## src/rtl/fetch_unit_pkg.sv

```systemverilog
// Shared constants, state encoding and decode helper for the instruction-fetch front end.
package fetch_unit_pkg;

  localparam logic [15:0] NOP_INSTR   = 16'h0800;
  localparam logic [4:0]  HALT_OPCODE = 5'b00000;
  localparam logic [15:0] PC_INC      = 16'd2;

  typedef enum logic [1:0] {
    REQ    = 2'd0,
    WAIT   = 2'd1,
    VALID  = 2'd2,
    HALTED = 2'd3
  } fetch_state_t;

  function automatic logic is_halt(input logic [15:0] inst);
    return inst[15:11] == HALT_OPCODE;
  endfunction

endpackage

```

## src/rtl/fetch_unit_if.sv

```systemverilog
// Instruction-memory read bus between the fetch unit (master) and the memory (slave).
interface fetch_unit_if;

  logic [15:0] imem_addr;
  logic        imem_rd;
  logic        imem_stall;
  logic        imem_done;
  logic [15:0] imem_data;

  modport master (
    output imem_addr,
    output imem_rd,
    input  imem_stall,
    input  imem_done,
    input  imem_data
  );

  modport slave (
    input  imem_addr,
    input  imem_rd,
    output imem_stall,
    output imem_done,
    output imem_data
  );

endinterface

```

## src/rtl/fetch_pc_reg.sv

```systemverilog
// 16-bit program counter with a redirect load port (priority) and a +2 increment port.
module fetch_pc_reg
  import fetch_unit_pkg::*;
#(
  parameter logic [15:0] RESET_PC = 16'h0000
) (
  input  logic        clk,
  input  logic        rst,
  input  logic        load,
  input  logic [15:0] load_pc,
  input  logic        inc,
  output logic [15:0] pc
);

  always_ff @(posedge clk or negedge rst) begin
    if (!rst) begin
      pc <= RESET_PC;
    end else if (load) begin
      pc <= load_pc;
    end else if (inc) begin
      pc <= pc + PC_INC;
    end
  end

endmodule

```

## src/rtl/fetch_unit.sv

```systemverilog
// IF stage front end: issues imem reads from the PC, buffers the returned instruction
// and hands it to the IF/ID latch, handling downstream stalls, redirects and HALT.
module fetch_unit
  import fetch_unit_pkg::*;
#(
  parameter logic [15:0] RESET_PC = 16'h0000
) (
  input  logic                clk,
  input  logic                rst,
  fetch_unit_if.master        imem,
  input  logic                stall_in,
  input  logic                redirect_in,
  input  logic [15:0]         redirect_pc,
  output logic [15:0]         inst_out,
  output logic [15:0]         pc_out,
  output logic                inst_valid,
  output logic                if_id_en,
  output logic                flush_out,
  output logic                imem_stall_out
);

  fetch_state_t state, next_state;
  logic         drop, next_drop;
  logic [15:0]  inst_buf, next_buf;
  logic [15:0]  pc, pc_plus2, addr;
  logic         pc_load, pc_inc, rd_req;

  fetch_pc_reg #(.RESET_PC(RESET_PC)) u_pc_reg (
    .clk     (clk),
    .rst     (rst),
    .load    (pc_load),
    .load_pc (redirect_pc),
    .inc     (pc_inc),
    .pc      (pc)
  );

  assign pc_plus2 = pc + PC_INC;

  always_ff @(posedge clk or negedge rst) begin
    if (!rst) begin
      state    <= REQ;
      drop     <= 1'b0;
      inst_buf <= NOP_INSTR;
    end else begin
      state    <= next_state;
      drop     <= next_drop;
      inst_buf <= next_buf;
    end
  end

  // A redirect in WAIT cannot abort the outstanding read, so it is marked for discard
  // unless its data returns in this very cycle.
  always_comb begin
    next_state = state;
    next_drop  = drop;
    next_buf   = inst_buf;
    pc_load    = 1'b0;
    pc_inc     = 1'b0;
    rd_req     = 1'b0;
    addr       = pc;

    if (redirect_in) begin
      pc_load = 1'b1;
      if (state == WAIT && !imem.imem_done) begin
        next_drop = 1'b1;
      end else begin
        next_state = REQ;
        next_drop  = 1'b0;
        next_buf   = NOP_INSTR;
      end
    end else begin
      case (state)
        REQ: begin
          rd_req = 1'b1;
          if (!imem.imem_stall) begin
            next_state = WAIT;
          end
        end
        WAIT: begin
          if (imem.imem_done) begin
            if (drop) begin
              next_drop  = 1'b0;
              next_state = REQ;
            end else begin
              next_buf   = imem.imem_data;
              next_state = VALID;
            end
          end
        end
        VALID: begin
          // The next fetch is issued in the transfer cycle to keep the 2-cycle cadence.
          if (!stall_in) begin
            if (is_halt(inst_buf)) begin
              next_state = HALTED;
            end else begin
              pc_inc     = 1'b1;
              rd_req     = 1'b1;
              addr       = pc_plus2;
              next_state = imem.imem_stall ? REQ : WAIT;
            end
          end
        end
        HALTED: begin
          next_state = HALTED;
        end
        default: begin
          next_state = REQ;
        end
      endcase
    end
  end

  assign imem.imem_rd   = rd_req & rst;
  assign imem.imem_addr = addr;

  assign inst_valid     = (state == VALID);
  assign inst_out       = inst_valid ? inst_buf : NOP_INSTR;
  assign pc_out         = pc_plus2;
  assign if_id_en       = ~stall_in | redirect_in;
  assign flush_out      = redirect_in;
  assign imem_stall_out = ~inst_valid;

endmodule
```

## src/flat_wrapper.sv

```systemverilog
// flat-port wrapper written by rule: the top's interface ports become plain ports
module fetch_unit_flat import fetch_unit_pkg::*;
#(
  parameter logic [15:0] RESET_PC = 16'h0000
)
  (clk, rst, stall_in, redirect_in, redirect_pc, inst_out, pc_out, inst_valid, if_id_en, flush_out, imem_stall_out, imem_imem_addr, imem_imem_rd, imem_imem_stall, imem_imem_done, imem_imem_data);
  fetch_unit_if imem_i ();
  input  logic clk;
  input  logic rst;
  input  logic stall_in;
  input  logic redirect_in;
  input  logic [15:0] redirect_pc;
  output logic [15:0] inst_out;
  output logic [15:0] pc_out;
  output logic inst_valid;
  output logic if_id_en;
  output logic flush_out;
  output logic imem_stall_out;
  output wire logic [$bits(imem_i.imem_addr)-1:0] imem_imem_addr;
  output wire logic [$bits(imem_i.imem_rd)-1:0] imem_imem_rd;
  input wire logic [$bits(imem_i.imem_stall)-1:0] imem_imem_stall;
  input wire logic [$bits(imem_i.imem_done)-1:0] imem_imem_done;
  input wire logic [$bits(imem_i.imem_data)-1:0] imem_imem_data;
  assign imem_imem_addr = imem_i.imem_addr;
  assign imem_imem_rd = imem_i.imem_rd;
  assign imem_i.imem_stall = imem_imem_stall;
  assign imem_i.imem_done = imem_imem_done;
  assign imem_i.imem_data = imem_imem_data;
  fetch_unit #(.RESET_PC(RESET_PC)) u_core (.clk(clk), .rst(rst), .imem(imem_i), .stall_in(stall_in), .redirect_in(redirect_in), .redirect_pc(redirect_pc), .inst_out(inst_out), .pc_out(pc_out), .inst_valid(inst_valid), .if_id_en(if_id_en), .flush_out(flush_out), .imem_stall_out(imem_stall_out));
endmodule
```

## config.mk

```make
export PLATFORM = asap7
export DESIGN_NAME = fetch_unit_flat
export DESIGN_NICKNAME = d
export VERILOG_FILES = /design/src/rtl/fetch_unit_pkg.sv /design/src/rtl/fetch_unit_if.sv /design/src/rtl/fetch_pc_reg.sv /design/src/rtl/fetch_unit.sv /design/src/flat_wrapper.sv
export SDC_FILE = /design/constraint.sdc
export NUM_CORES = 1
export LEC_CHECK = 0
export ABC_AREA = 1
export BUFFER_PORTS_ARGS = -buffer_cell BUFx2_ASAP7_75t_R
export CORE_MARGIN = 0.75
export CORE_UTILIZATION = 55
export CORNER = BC
export CTS_BUF_LIST = BUFx4_ASAP7_75t_R BUFx8_ASAP7_75t_R
export DETAILED_ROUTE_END_ITERATION = 10
export PLACE_DENSITY = 0.93
export SKIP_CTS_REPAIR_TIMING = 1
export SYNTH_ARGS = -nofsm -noshare
export SYNTH_HDL_FRONTEND = slang
export SYNTH_HIERARCHICAL = 1
export SYNTH_MINIMUM_KEEP_SIZE = 0
export SYNTH_SLANG_ARGS = --single-unit
```

## constraint.sdc

```tcl
# times in ps, capacitances in fF
create_clock -name clk -period 268 [get_ports clk]
set_input_delay 26.8 -clock clk [delete_from_list [all_inputs] [get_ports clk]]
set_output_delay 26.8 -clock clk [all_outputs]
set_load 2 [all_outputs]
```

==> results of run 1 <==
==> registers in the layout, indices dropped and copies added (netlist names) <==
signal and flops:
u_core/state 2, u_core/inst_buf 16, u_core/u_pc_reg/pc 16, u_core/drop 1
==> routing by layer <==
layer	routed length, um	vias to the layer above	track usage [%]	part of all wire [%]
M4	92	52	2.047	10
M1	-	1334	-	-
M7	0	-	0	0
M6	0	0	0	0
M2	299	1864	21.23	33
M3	470	253	21.14	52
M5	40	0	3.880	4.4
==> cells by family (layout without fill, tap and decap cells) <==
family	after synthesis	after routing	share of synthesized area [%]
AO/OA/AOI/OAI	78	78	19.83
XOR/XNOR	19	19	7.107
buffers and inverters	64	177	8.257
flip-flops	35	35	30.80
other	2	35	0.2030
AND/OR/NAND/NOR	145	145	33.81
==> stage by stage <==
| stage | setup TNS (ps) | utilization [%] | worst slack, ps | total power, W |
|---|---|---|---|---|
| CTS | -66.86 | 69.82 | -11.26 | 0.0008297 |
| global route | -1.412 | 72.66 | -1.412 | 0.0008797 |
| floorplan | 0 | - | 38.51 | 0.0006305 |
| finish | 0 | 72.66 | 5.264 | 0.0008513 |
| detailed placement | 0 | 68.92 | 23.06 | 0.0007130 |
| global placement | 0 | 68.92 | 28.39 | 0.0007050 |
==> synth_stat cells <==
| cell | instances |
|---|---|
| NOR3x2 | 1 |
| INVx4 | 1 |
| INVx1 | 44 |
| BUFx3 | 2 |
| XNOR2x2 | 2 |
| NAND2x2 | 4 |
| NOR2x1 | 58 |
| AND2x2 | 23 |
| OAI21x1 | 19 |
| NAND2x1 | 31 |
| AOI22x1 | 7 |
| NAND3x2 | 1 |
| INVx2 | 4 |
| AO221x1 | 1 |
| NOR3x1 | 5 |
| BUFx12f | 1 |
| AOI21x1 | 4 |
| INVx3 | 1 |
| XOR2x2 | 16 |
| OA211x2 | 2 |
| OA21x2 | 3 |
| OR2x2 | 3 |
| TIEHIx1 | 2 |
| AO21x1 | 32 |
| AOI221x1 | 1 |
| AO22x1 | 8 |
| OR3x1 | 1 |
| NAND3x1 | 6 |
| AND3x1 | 3 |
| DFFASRHQNx1 | 35 |
| AO21x2 | 1 |
| NOR2x2 | 7 |
| BUFx2 | 11 |
| OR4x1 | 2 |
| XOR2x1 | 1 |
==> worst max-delay path, cell delays in order (launching register included) <==
cell	delay [ps]
DFFASRHQNx1	50
AND2x2	19
INVx1	8
OAI21x1	21
NOR2x2	14
NAND2x2	20
NOR2x1	19
XOR2x2	27
BUFx2	14
==> power by group through the flow <==
| stage | Sequential [W] | Clock (W) | Combinational (W) |
|---|---|---|---|
| after floorplan | 0.000292 | 0 | 0.000339 |
| after global placement | 0.000296 | 0 | 0.000409 |
| after detailed placement | 0.000298 | 0 | 0.000415 |
| after CTS | 0.000294 | 0.000120 | 0.000416 |
| after global routing | 0.000294 | 0.000126 | 0.000459 |
| final | 0.000291 | 0.000121 | 0.000439 |
==> cell usage in the layout, fill, tap and decap left out, types with 3 or more instances in the layout <==
| master | instances |
|---|---|
| NOR2x1 | 58 |
| AOI21x1 | 4 |
| AND3x1 | 3 |
| NOR2x2 | 7 |
| BUFx2 | 97 |
| DFFASRHQNx1 | 35 |
| AOI22x1 | 7 |
| NAND2x2 | 4 |
| OAI21x1 | 19 |
| NAND2x1 | 31 |
| AND2x2 | 23 |
| XOR2x2 | 16 |
| NOR3x1 | 5 |
| TIEHIx1 | 35 |
| AO21x1 | 32 |
| OA21x2 | 3 |
| OR2x2 | 3 |
| INVx2 | 8 |
| NAND3x1 | 5 |
| AO22x1 | 8 |
| BUFx3 | 20 |
| INVx1 | 40 |
| BUFx4 | 6 |
==> path summary, 6_finish.rpt <==
kind	from	to	slack [ps]	cells past startpoint
min	redirect_pc[12]	u_core/u_pc_reg/pc[12]	1	3
max in group asynchronous	rst	u_core/inst_buf[11]	218	2
min reg2reg	u_core/drop	u_core/drop	45	1
min in group asynchronous	rst	u_core/u_pc_reg/pc[14]	5	2
max reg2reg	u_core/inst_buf[14]	u_core/u_pc_reg/pc[9]	25	8
max	u_core/inst_buf[14]	imem_imem_addr[3]	5	8
==> final cells by class <==
type	instances	share of cell area [%]
multi-input cells	242	47.60
tie cells	35	2.770
clock buffers	6	1.108
flip-flops and latches	35	24.01
repair buffers	120	16.70
inverters	50	4.301
well taps	64	3.377
clock inverters	1	0.1319
==> reports/results.tsv, run 1 <==
metric	value	unit
intPower	0.0004833	W
fin_cells	553	
synth_area	43.08	um2
p_sw_share	43.22	%
die-width	10.35	um
cts-root-buf	BUFx4	
wl_per_cell	1.631	um
insertedDiodeCount	0	
register_area	13.27	um2
die-area	107.1	um2
vias	3503	
required	241	ps
grt_pass1_wl	1414	um
die_y	10.35	um
overflow	0	
n_fill_cell	380	
grt_pass1_vias	3209	
core	76.05	um2
yosysWarnings	34	
multi_input_area	26.30	um2
seqPwrFrac	34.2	%
synth_cells	343	
dp.cells	524	
hold_ws	1.030	ps
ant_nets	0	
wl	902	um
drc	0	
yosysTopAreaCell	DFFASRHQNx1	
dr.first_iter.drc_count	46	
yosysTopAreaCellShare	30.80	%
layout_min_cycle_time	262.7	ps
path_max_fanout	7	
gp_congestion	0.5649	
power_leakage	28.76	nW
avgSynthCellArea	0.1256	um2
dpl-instance-area	52.42	um2
clk_latency	41	ps
yosysSeqAreaShare	30.80	%
io_buffers	90	
setup_viol	0	
first_pass_iters	2	
max_freq	3.806	GHz
ys_ff_latch	35	
num_io_pins	91	
cts_tree	done	
syn2layout_area_growth	28.26	%
worst_hold_path_type	primary input to flop	
start_kind	flop	
pwr_density_cell	15410	mW/mm2
hold_viol_final	0	
maxSlewHeadroom	67.65	%
grt_max_degree	36	
outcome	finished, final reports clean	
clockPowerShare	14.2	%
synthDistinctLibCells	35	
p_switching	0.0003680	W
dp_hpwl	704	um
vias_per_cell	6.335	
cts-buffers-inserted	5	
fin_nets	527	
drv_slew	0	
grt_use_total	9.953	%
initial_utilization	56.65	%
post-route-period-util	98.04	%
synth_area_leaders	DFFASRHQNx1 31%, NOR2x1 12%, AO21x1 6.5%, NAND2x1 6.3%, XOR2x2 6.0%	
p_comb_share	51.6	%
setup.worst_path.class	flop to output pin	
crit_path_end_kind	output pin	
final_area	55.26	um2
finClkSkew	3.357	ps
ir_worst_vdd	3.943	mV
cts_sinks	35	
maxCapViolCount	0	
rows	32	
clockBufferDepth	2	
cts.clk_slew.worst_paths	17	ps
drive_above_1_share	41.10	%
arrival	236	ps
worst_pin_slew	103.5	ps
htreeDepth	2	
(Power assumes the default switching activity.)
==> run 2, diff against run 1 <==
--- a/config.mk
+++ b/config.mk
@@ -8,11 +8,11 @@
 export ABC_AREA = 1
 export BUFFER_PORTS_ARGS = -buffer_cell BUFx2_ASAP7_75t_R
 export CORE_MARGIN = 0.75
-export CORE_UTILIZATION = 55
+export CORE_UTILIZATION = 50
 export CORNER = BC
 export CTS_BUF_LIST = BUFx4_ASAP7_75t_R BUFx8_ASAP7_75t_R
 export DETAILED_ROUTE_END_ITERATION = 10
-export PLACE_DENSITY = 0.93
+export PLACE_DENSITY = 0.87
 export SKIP_CTS_REPAIR_TIMING = 1
 export SYNTH_ARGS = -nofsm -noshare
 export SYNTH_HDL_FRONTEND = slang
==> reports/results.tsv, run 2 (synthesis gave the netlist of run 1 again) <==
metric	value	unit	change
rsz0062_at_grt	yes		
cts_sinks	35		unchanged
critical_path_buf_inv_count	3		+1
finClkSkew	3.071	ps	-0.2859 ps
rrSetupSlack	25	ps	about the same
grt_pass1_wl	1381	um	-2.3%
p_sw_share	43.25	%	about the same
initial_utilization	50.83	%	-5.8 points
outcome	finished, final reports clean		
intPower	0.0004872	W	+0.80%
num_io_pins	91		unchanged
insertedDiodeCount	0		unchanged
grt_pass1_vias	3227		+0.56%
rr_startpoint	u_core/state[0]		
grt_use_total	9.256	%	-0.70 points
clk_latency	41	ps	about the same
cts.clk_slew.worst_paths	18	ps	about the same
drv_slew	0		unchanged
arrival	238	ps	+2 ps
die_y	10.78	um	+4.2%
dp_hpwl	697.2	um	-0.97%
p_switching	0.0003713	W	+0.90%
n_fill_cell	438		+15%
wl_per_cell	1.566	um	-4.0%
final_area	55.24	um2	about the same
fin_nets	527		unchanged
p_total	0.0008585	W	+0.84%
crit_family	flip-flops		
gp_congestion	0.5728		+1.4%
setup_tns	0	ps	unchanged
cts-root-buf	BUFx4		
critPathSlowestCell	DFFASRHQNx1		
path_max_fanout	13		+6
max_freq	3.783	GHz	-0.60%
setup_viol	0		unchanged
path_cells	INVx4, NOR2x2, OAI21x1, NOR3x2, BUFx3, NOR2x1, AOI21x1, BUFx2		
top_regs	u_core/inst_buf (16), u_core/u_pc_reg/pc (16), u_core/state (2)		
worst_pin_slew	108.2	ps	+4.666 ps
ant_nets	0		unchanged
crit_path_end_kind	output pin		
hold_path_depth	3		unchanged
reg2regPathDepth	8		unchanged
io_buffers	90		unchanged
p_comb_share	51.3	%	-0.3 points
layout_min_cycle_time	264.3	ps	+1.589 ps
maxSlewHeadroom	66.20	%	-1.5 points
syn2layout_area_growth	28.22	%	about the same
rows	34		+6.3%
hold_ws	7.482	ps	+6.452 ps
cts-buffers-inserted	5		unchanged
wl	874	um	-3.1%
hold_viol_final	0		unchanged
start_kind	flop		
route.m4.wl	98	um	+6.5%
seqPwrFrac	34.1	%	about the same
core	84.77	um2	+11%
dpl-instance-area	52.53	um2	+0.22%
cts_tree	done		
hold_end	u_core/inst_buf[1]		
dr.first_iter.drc_count	63		+37%
die-width	10.78	um	+4.2%
r2r_end	u_core/u_pc_reg/pc[11]		
required	241	ps	about the same
clockBufferDepth	2		unchanged
holdCritStartpoint	imem_imem_data[1]		
clockPowerShare	14.6	%	+0.4 points
cpPeakStageDelay	57	ps	+7 ps
first_pass_iters	2		unchanged
worst_hold_path_type	primary input to flop		
ir_worst_vdd	4.794	mV	+22%
wl_m3	440	um	-6.4%
power_leakage	28.70	nW	-0.20%
drc	0		unchanged
vias	3408		-2.7%
overflow	0		unchanged
final_common_cell	BUFx2		
drive_above_1_share	41.02	%	-0.084 points
vias_per_cell	6.108		-3.6%
pwr_density_cell	15540	mW/mm2	+0.87%
setup.worst_path.class	flop to output pin		
fin_cells	558		+0.90%
final_cell_mix	96 x BUFx2, 58 x NOR2x1, 40 x INVx1, 35 x DFFASRHQNx1, 35 x TIEHIx1		
die-area	116.3	um2	+8.5%
post-route-period-util	98.63	%	+0.59 points
grt_max_degree	36		unchanged
drt-m2-wl	295	um	-1.3%
maxCapViolCount	0		unchanged
dp.cells	528		+0.76%
htreeDepth	2		unchanged
run 2: area by class of cell:
| class | count | area [um2] | share of cell area (%) |
|---|---|---|---|
| multi-input combinational | 242 | 26.17 | 47.37 |
| sequential | 35 | 13.27 | 24.02 |
| timing repair buffer | 120 | 9.156 | 16.57 |
| inverter | 50 | 2.377 | 4.302 |
| tap | 68 | 1.983 | 3.589 |
| tie | 35 | 1.531 | 2.771 |
| clock buffer | 6 | 0.6124 | 1.108 |
| clock inverter | 2 | 0.1458 | 0.2639 |
run 2: worst min-delay path: stages:
cell and delay (ps):
BUFx2 10, AND2x2 12, AO21x1 13
run 2: metrics by stage:
| stage | worst slack (ps) | util, % |
|---|---|---|
| 3_3_place_gp | 28.77 | 61.97 |
| 6_report | 3.675 | 65.17 |
| 2_1_floorplan | 38.51 | - |
| 3_5_place_dp | 22.71 | 61.97 |
| 4_1_cts | -12.26 | 62.87 |
| 5_1_grt | -4.632 | 65.17 |
run 2: how the worst max path moves through the flow:
stage / startpoint / end / slack [ps] / cells after the start
floorplan: u_core/state[0] / u_core/u_pc_reg/pc[9] / 39 / 9
global placement: u_core/state[0] / u_core/u_pc_reg/pc[9] / 29 / 7
detailed placement: u_core/state[0] / u_core/u_pc_reg/pc[9] / 23 / 7
CTS: u_core/u_pc_reg/pc[2] / imem_imem_addr[11] / -12 / 8
global route: u_core/state[0] / imem_imem_addr[13] / -5 / 8
finish: u_core/state[0] / imem_imem_addr[13] / 4 / 8
run 2: per-layer routing:
metal	up-vias	share of wire, %	global-route usage [%]
M7	-	0	0
M5	0	4.5	2.782
M4	53	11	2.925
M1	1335	-	-
M6	0	0	0
M3	234	50	19.85
M2	1786	34	19.35
run 2: power groups by stage:
| stage | clock, W | sequential, W | combinational, W |
|---|---|---|---|
| floorplan | 0 | 0.000292 | 0.000339 |
| global placement | 0 | 0.000296 | 0.000410 |
| detailed placement | 0 | 0.000298 | 0.000416 |
| CTS | 0.000126 | 0.000293 | 0.000418 |
| global route | 0.000132 | 0.000295 | 0.000460 |
| finish | 0.000126 | 0.000293 | 0.000440 |
==> run 3, diff against run 2 <==
--- a/config.mk
+++ b/config.mk
@@ -5,14 +5,13 @@
 export SDC_FILE = /design/constraint.sdc
 export NUM_CORES = 1
 export LEC_CHECK = 0
-export ABC_AREA = 1
 export BUFFER_PORTS_ARGS = -buffer_cell BUFx2_ASAP7_75t_R
 export CORE_MARGIN = 0.75
 export CORE_UTILIZATION = 50
 export CORNER = BC
 export CTS_BUF_LIST = BUFx4_ASAP7_75t_R BUFx8_ASAP7_75t_R
 export DETAILED_ROUTE_END_ITERATION = 10
-export PLACE_DENSITY = 0.87
+export PLACE_DENSITY = 0.88
 export SKIP_CTS_REPAIR_TIMING = 1
 export SYNTH_ARGS = -nofsm -noshare
 export SYNTH_HDL_FRONTEND = slang
==> reports/results.tsv, run 3 <==
metric	value	unit	change
drive_above_1_share	46.64	%	+5.6 points
die-area	106.7	um2	-8.2%
insertedDiodeCount	0		unchanged
cts-root-buf	BUFx4		
rsz0062_at_grt	yes		
synth_ff_type	DFFASRHQNx1		
wl_m3	440	um	unchanged
first_pass_iters	4		+2
synth_top_cells_by_count	48 x INVx1, 35 x DFFASRHQNx1, 34 x AO21x1, 26 x AND3x1, 24 x XNOR2x2		
fin_util	67.81	%	+2.6 points
outcome	finished, final reports clean		
path_cells	AND5x2, OR5x2, BUFx6f, OR3x4, XNOR2x1, BUFx3		
grt_max_degree	36		unchanged
required	241	ps	about the same
worst_pin_slew	92.56	ps	-15.62 ps
hold_viol_final	0		unchanged
htreeDepth	2		unchanged
rows	32		-5.9%
post-route-period-util	99.89	%	+1.3 points
io_buffers	90		unchanged
ys_ff_latch	35		unchanged
route.m4.wl	103	um	+5.1%
cts_tree	done		
critPathSlowestCell	DFFASRHQNx1		
cpPeakStageDelay	46	ps	-11 ps
synth_area_leaders	DFFASRHQNx1 34%, XNOR2x2 9.9%, AO21x1 7.6%, AND3x1 5.8%, INVx1 5.4%		
drc	0		unchanged
path_max_fanout	5		-8
wl_per_cell	1.688	um	+7.8%
overflow	0		unchanged
dp_hpwl	644.4	um	-7.6%
finClkSkew	2.784	ps	-0.2877 ps
cts.clk_slew.worst_paths	17	ps	about the same
p_total	0.0006644	W	-23%
synth.most_common_cell	INVx1		
dp.cells	483		-8.5%
ir_worst_vdd	4.417	mV	-7.9%
avgSynthCellArea	0.1278	um2	+1.8%
pwr_density_cell	12880	mW/mm2	-17%
setup.worst_path.class	flop to output pin		
grt_use_total	9.700	%	+0.44 points
core	76.05	um2	-10%
vias	3293		-3.4%
maxCapViolCount	0		unchanged
gp_congestion	0.5882		+2.7%
final_cell_mix	83 x BUFx2, 42 x INVx1, 35 x DFFASRHQNx1, 35 x TIEHIx1, 34 x AO21x1		
cts_sinks	35		unchanged
yosysTopAreaCell	DFFASRHQNx1		
grt_pass1_wl	1386	um	+0.36%
dpl-instance-area	48.26	um2	-8.1%
synth_area	38.99	um2	-9.5%
die_y	10.33	um	-4.2%
arrival	241	ps	+3 ps
worst_hold_path_type	primary input to flop		
final_common_cell	BUFx2		
maxSlewHeadroom	71.07	%	+4.9 points
rrSetupSlack	14	ps	-11 ps
yosysWarnings	34		unchanged
clk_latency	41	ps	about the same
ant_nets	0		unchanged
clockBufferDepth	2		unchanged
drt-m2-wl	292	um	-1.0%
setup_viol	0		unchanged
synth_cells	305		-11%
fin_cells	510		-8.6%
num_io_pins	91		unchanged
drv_slew	0		unchanged
crit_path_end_kind	output pin		
power_leakage	31.03	nW	+8.1%
cts-buffers-inserted	5		unchanged
final_area	51.57	um2	-6.7%
start_kind	flop		
synthArstFlopShare	100.0	%	unchanged
synthDistinctLibCells	33		-5.7%
vias_per_cell	6.457		+5.7%
layout_min_cycle_time	267.7	ps	+3.389 ps
die-width	10.33	um	-4.2%
crit_family	simple AND/OR/NAND/NOR gates		
top_regs	u_core/inst_buf (16), u_core/u_pc_reg/pc (16), u_core/state (2)		
syn2layout_area_growth	32.27	%	
critical_path_buf_inv_count	2		-1
wl	861	um	-1.5%
yosysSeqAreaShare	34.03	%	+3.2 points
dr.first_iter.drc_count	79		+25%
fin_nets	484		-8.2%
yosysTopAreaCellShare	34.03	%	+3.2 points
initial_utilization	51.27	%	+0.44 points
grt_pass1_vias	3142		-2.6%
max_freq	3.735	GHz	-1.3%
hold_ws	4.432	ps	-3.050 ps
==> run 3: changes by cell type after synthesis, sizes merged, moves of 15 or more <==
| cell | before | now |
|---|---|---|
| OAI21 | 19 | 4 |
| AND3 | 3 | 26 |
| NAND2 | 35 | 12 |
| NOR2 | 65 | 6 |
| XNOR2 | 2 | 32 |
| AND4 | 0 | 17 |
==> run 3: cell families (layout without fill, tap and decap cells) <==
group | count (synthesis) | after routing | share of synthesized area [%]
and+or+nand+nor | 114 | 114 | 28.31
buffers and inverters | 68 | 176 | 9.312
AOI/OAI and AO/OA | 47 | 47 | 11.78
xor gates and xnor gates | 39 | 39 | 16.34
DFF | 35 | 35 | 34.03
other | 2 | 35 | 0.2244
==> run 3: final cells by class <==
cell class | count | area (um2)
Tap cell | 64 | 1.866
Multi-Input combinational cell | 200 | 22.35
Clock buffer | 5 | 0.5103
Sequential cell | 35 | 13.27
Timing Repair Buffer | 120 | 9.637
Tie cell | 35 | 1.531
Fill cell | 377 | 24.48
Inverter | 49 | 2.245
Clock inverter | 2 | 0.1604
==> run 3: worst reg2reg max path, stage by stage (launching register included) <==
cell         delay [ps]
DFFASRHQNx1          46
AND5x2               28
OR5x2                44
BUFx3                18
INVx2                12
INVx2                18
OR5x1                44
OR3x1                26
AO31x2               15
==> run 3: worst paths after layout <==
kind	cells past startpoint	from	end
max	6	u_core/inst_buf[13]	imem_imem_addr[12]
min	3	imem_imem_data[14]	u_core/inst_buf[14]
max reg2reg	8	u_core/inst_buf[13]	u_core/u_pc_reg/pc[15]
min reg2reg	2	u_core/inst_buf[10]	u_core/inst_buf[10]
max in group asynchronous	2	rst	u_core/inst_buf[11]
min in group asynchronous	2	rst	u_core/u_pc_reg/pc[15]
==> run 3: stage by stage <==
| step | TNS (ps) | setup slack (ps) |
|---|---|---|
| 6_report | 0 | 0.2865 |
| 5_1_grt | -43.70 | -5.844 |
| 3_3_place_gp | 0 | 28.11 |
| 2_1_floorplan | 0 | 1.209 |
| 4_1_cts | -98.76 | -17.90 |
| 3_5_place_dp | 0 | 22.67 |
==> run 3: routing by layer <==
layer  share of wire [%]  track usage (%)  vias to the layer above
M3                    51            20.53                      265
M2                    34            19.84                     1743
M5                   2.8            2.656                        0
M6                     0                0                        0
M7                     0                0                        -
M4                    12            3.933                       42
M1                     -                -                     1243
==> run 3: where the power goes <==
group	total (W)	switching, W	internal, W
registers	0.000221	0.0000230	0.000198
clock network	0.000119	0.0000699	0.0000491
logic	0.000324	0.000176	0.000148
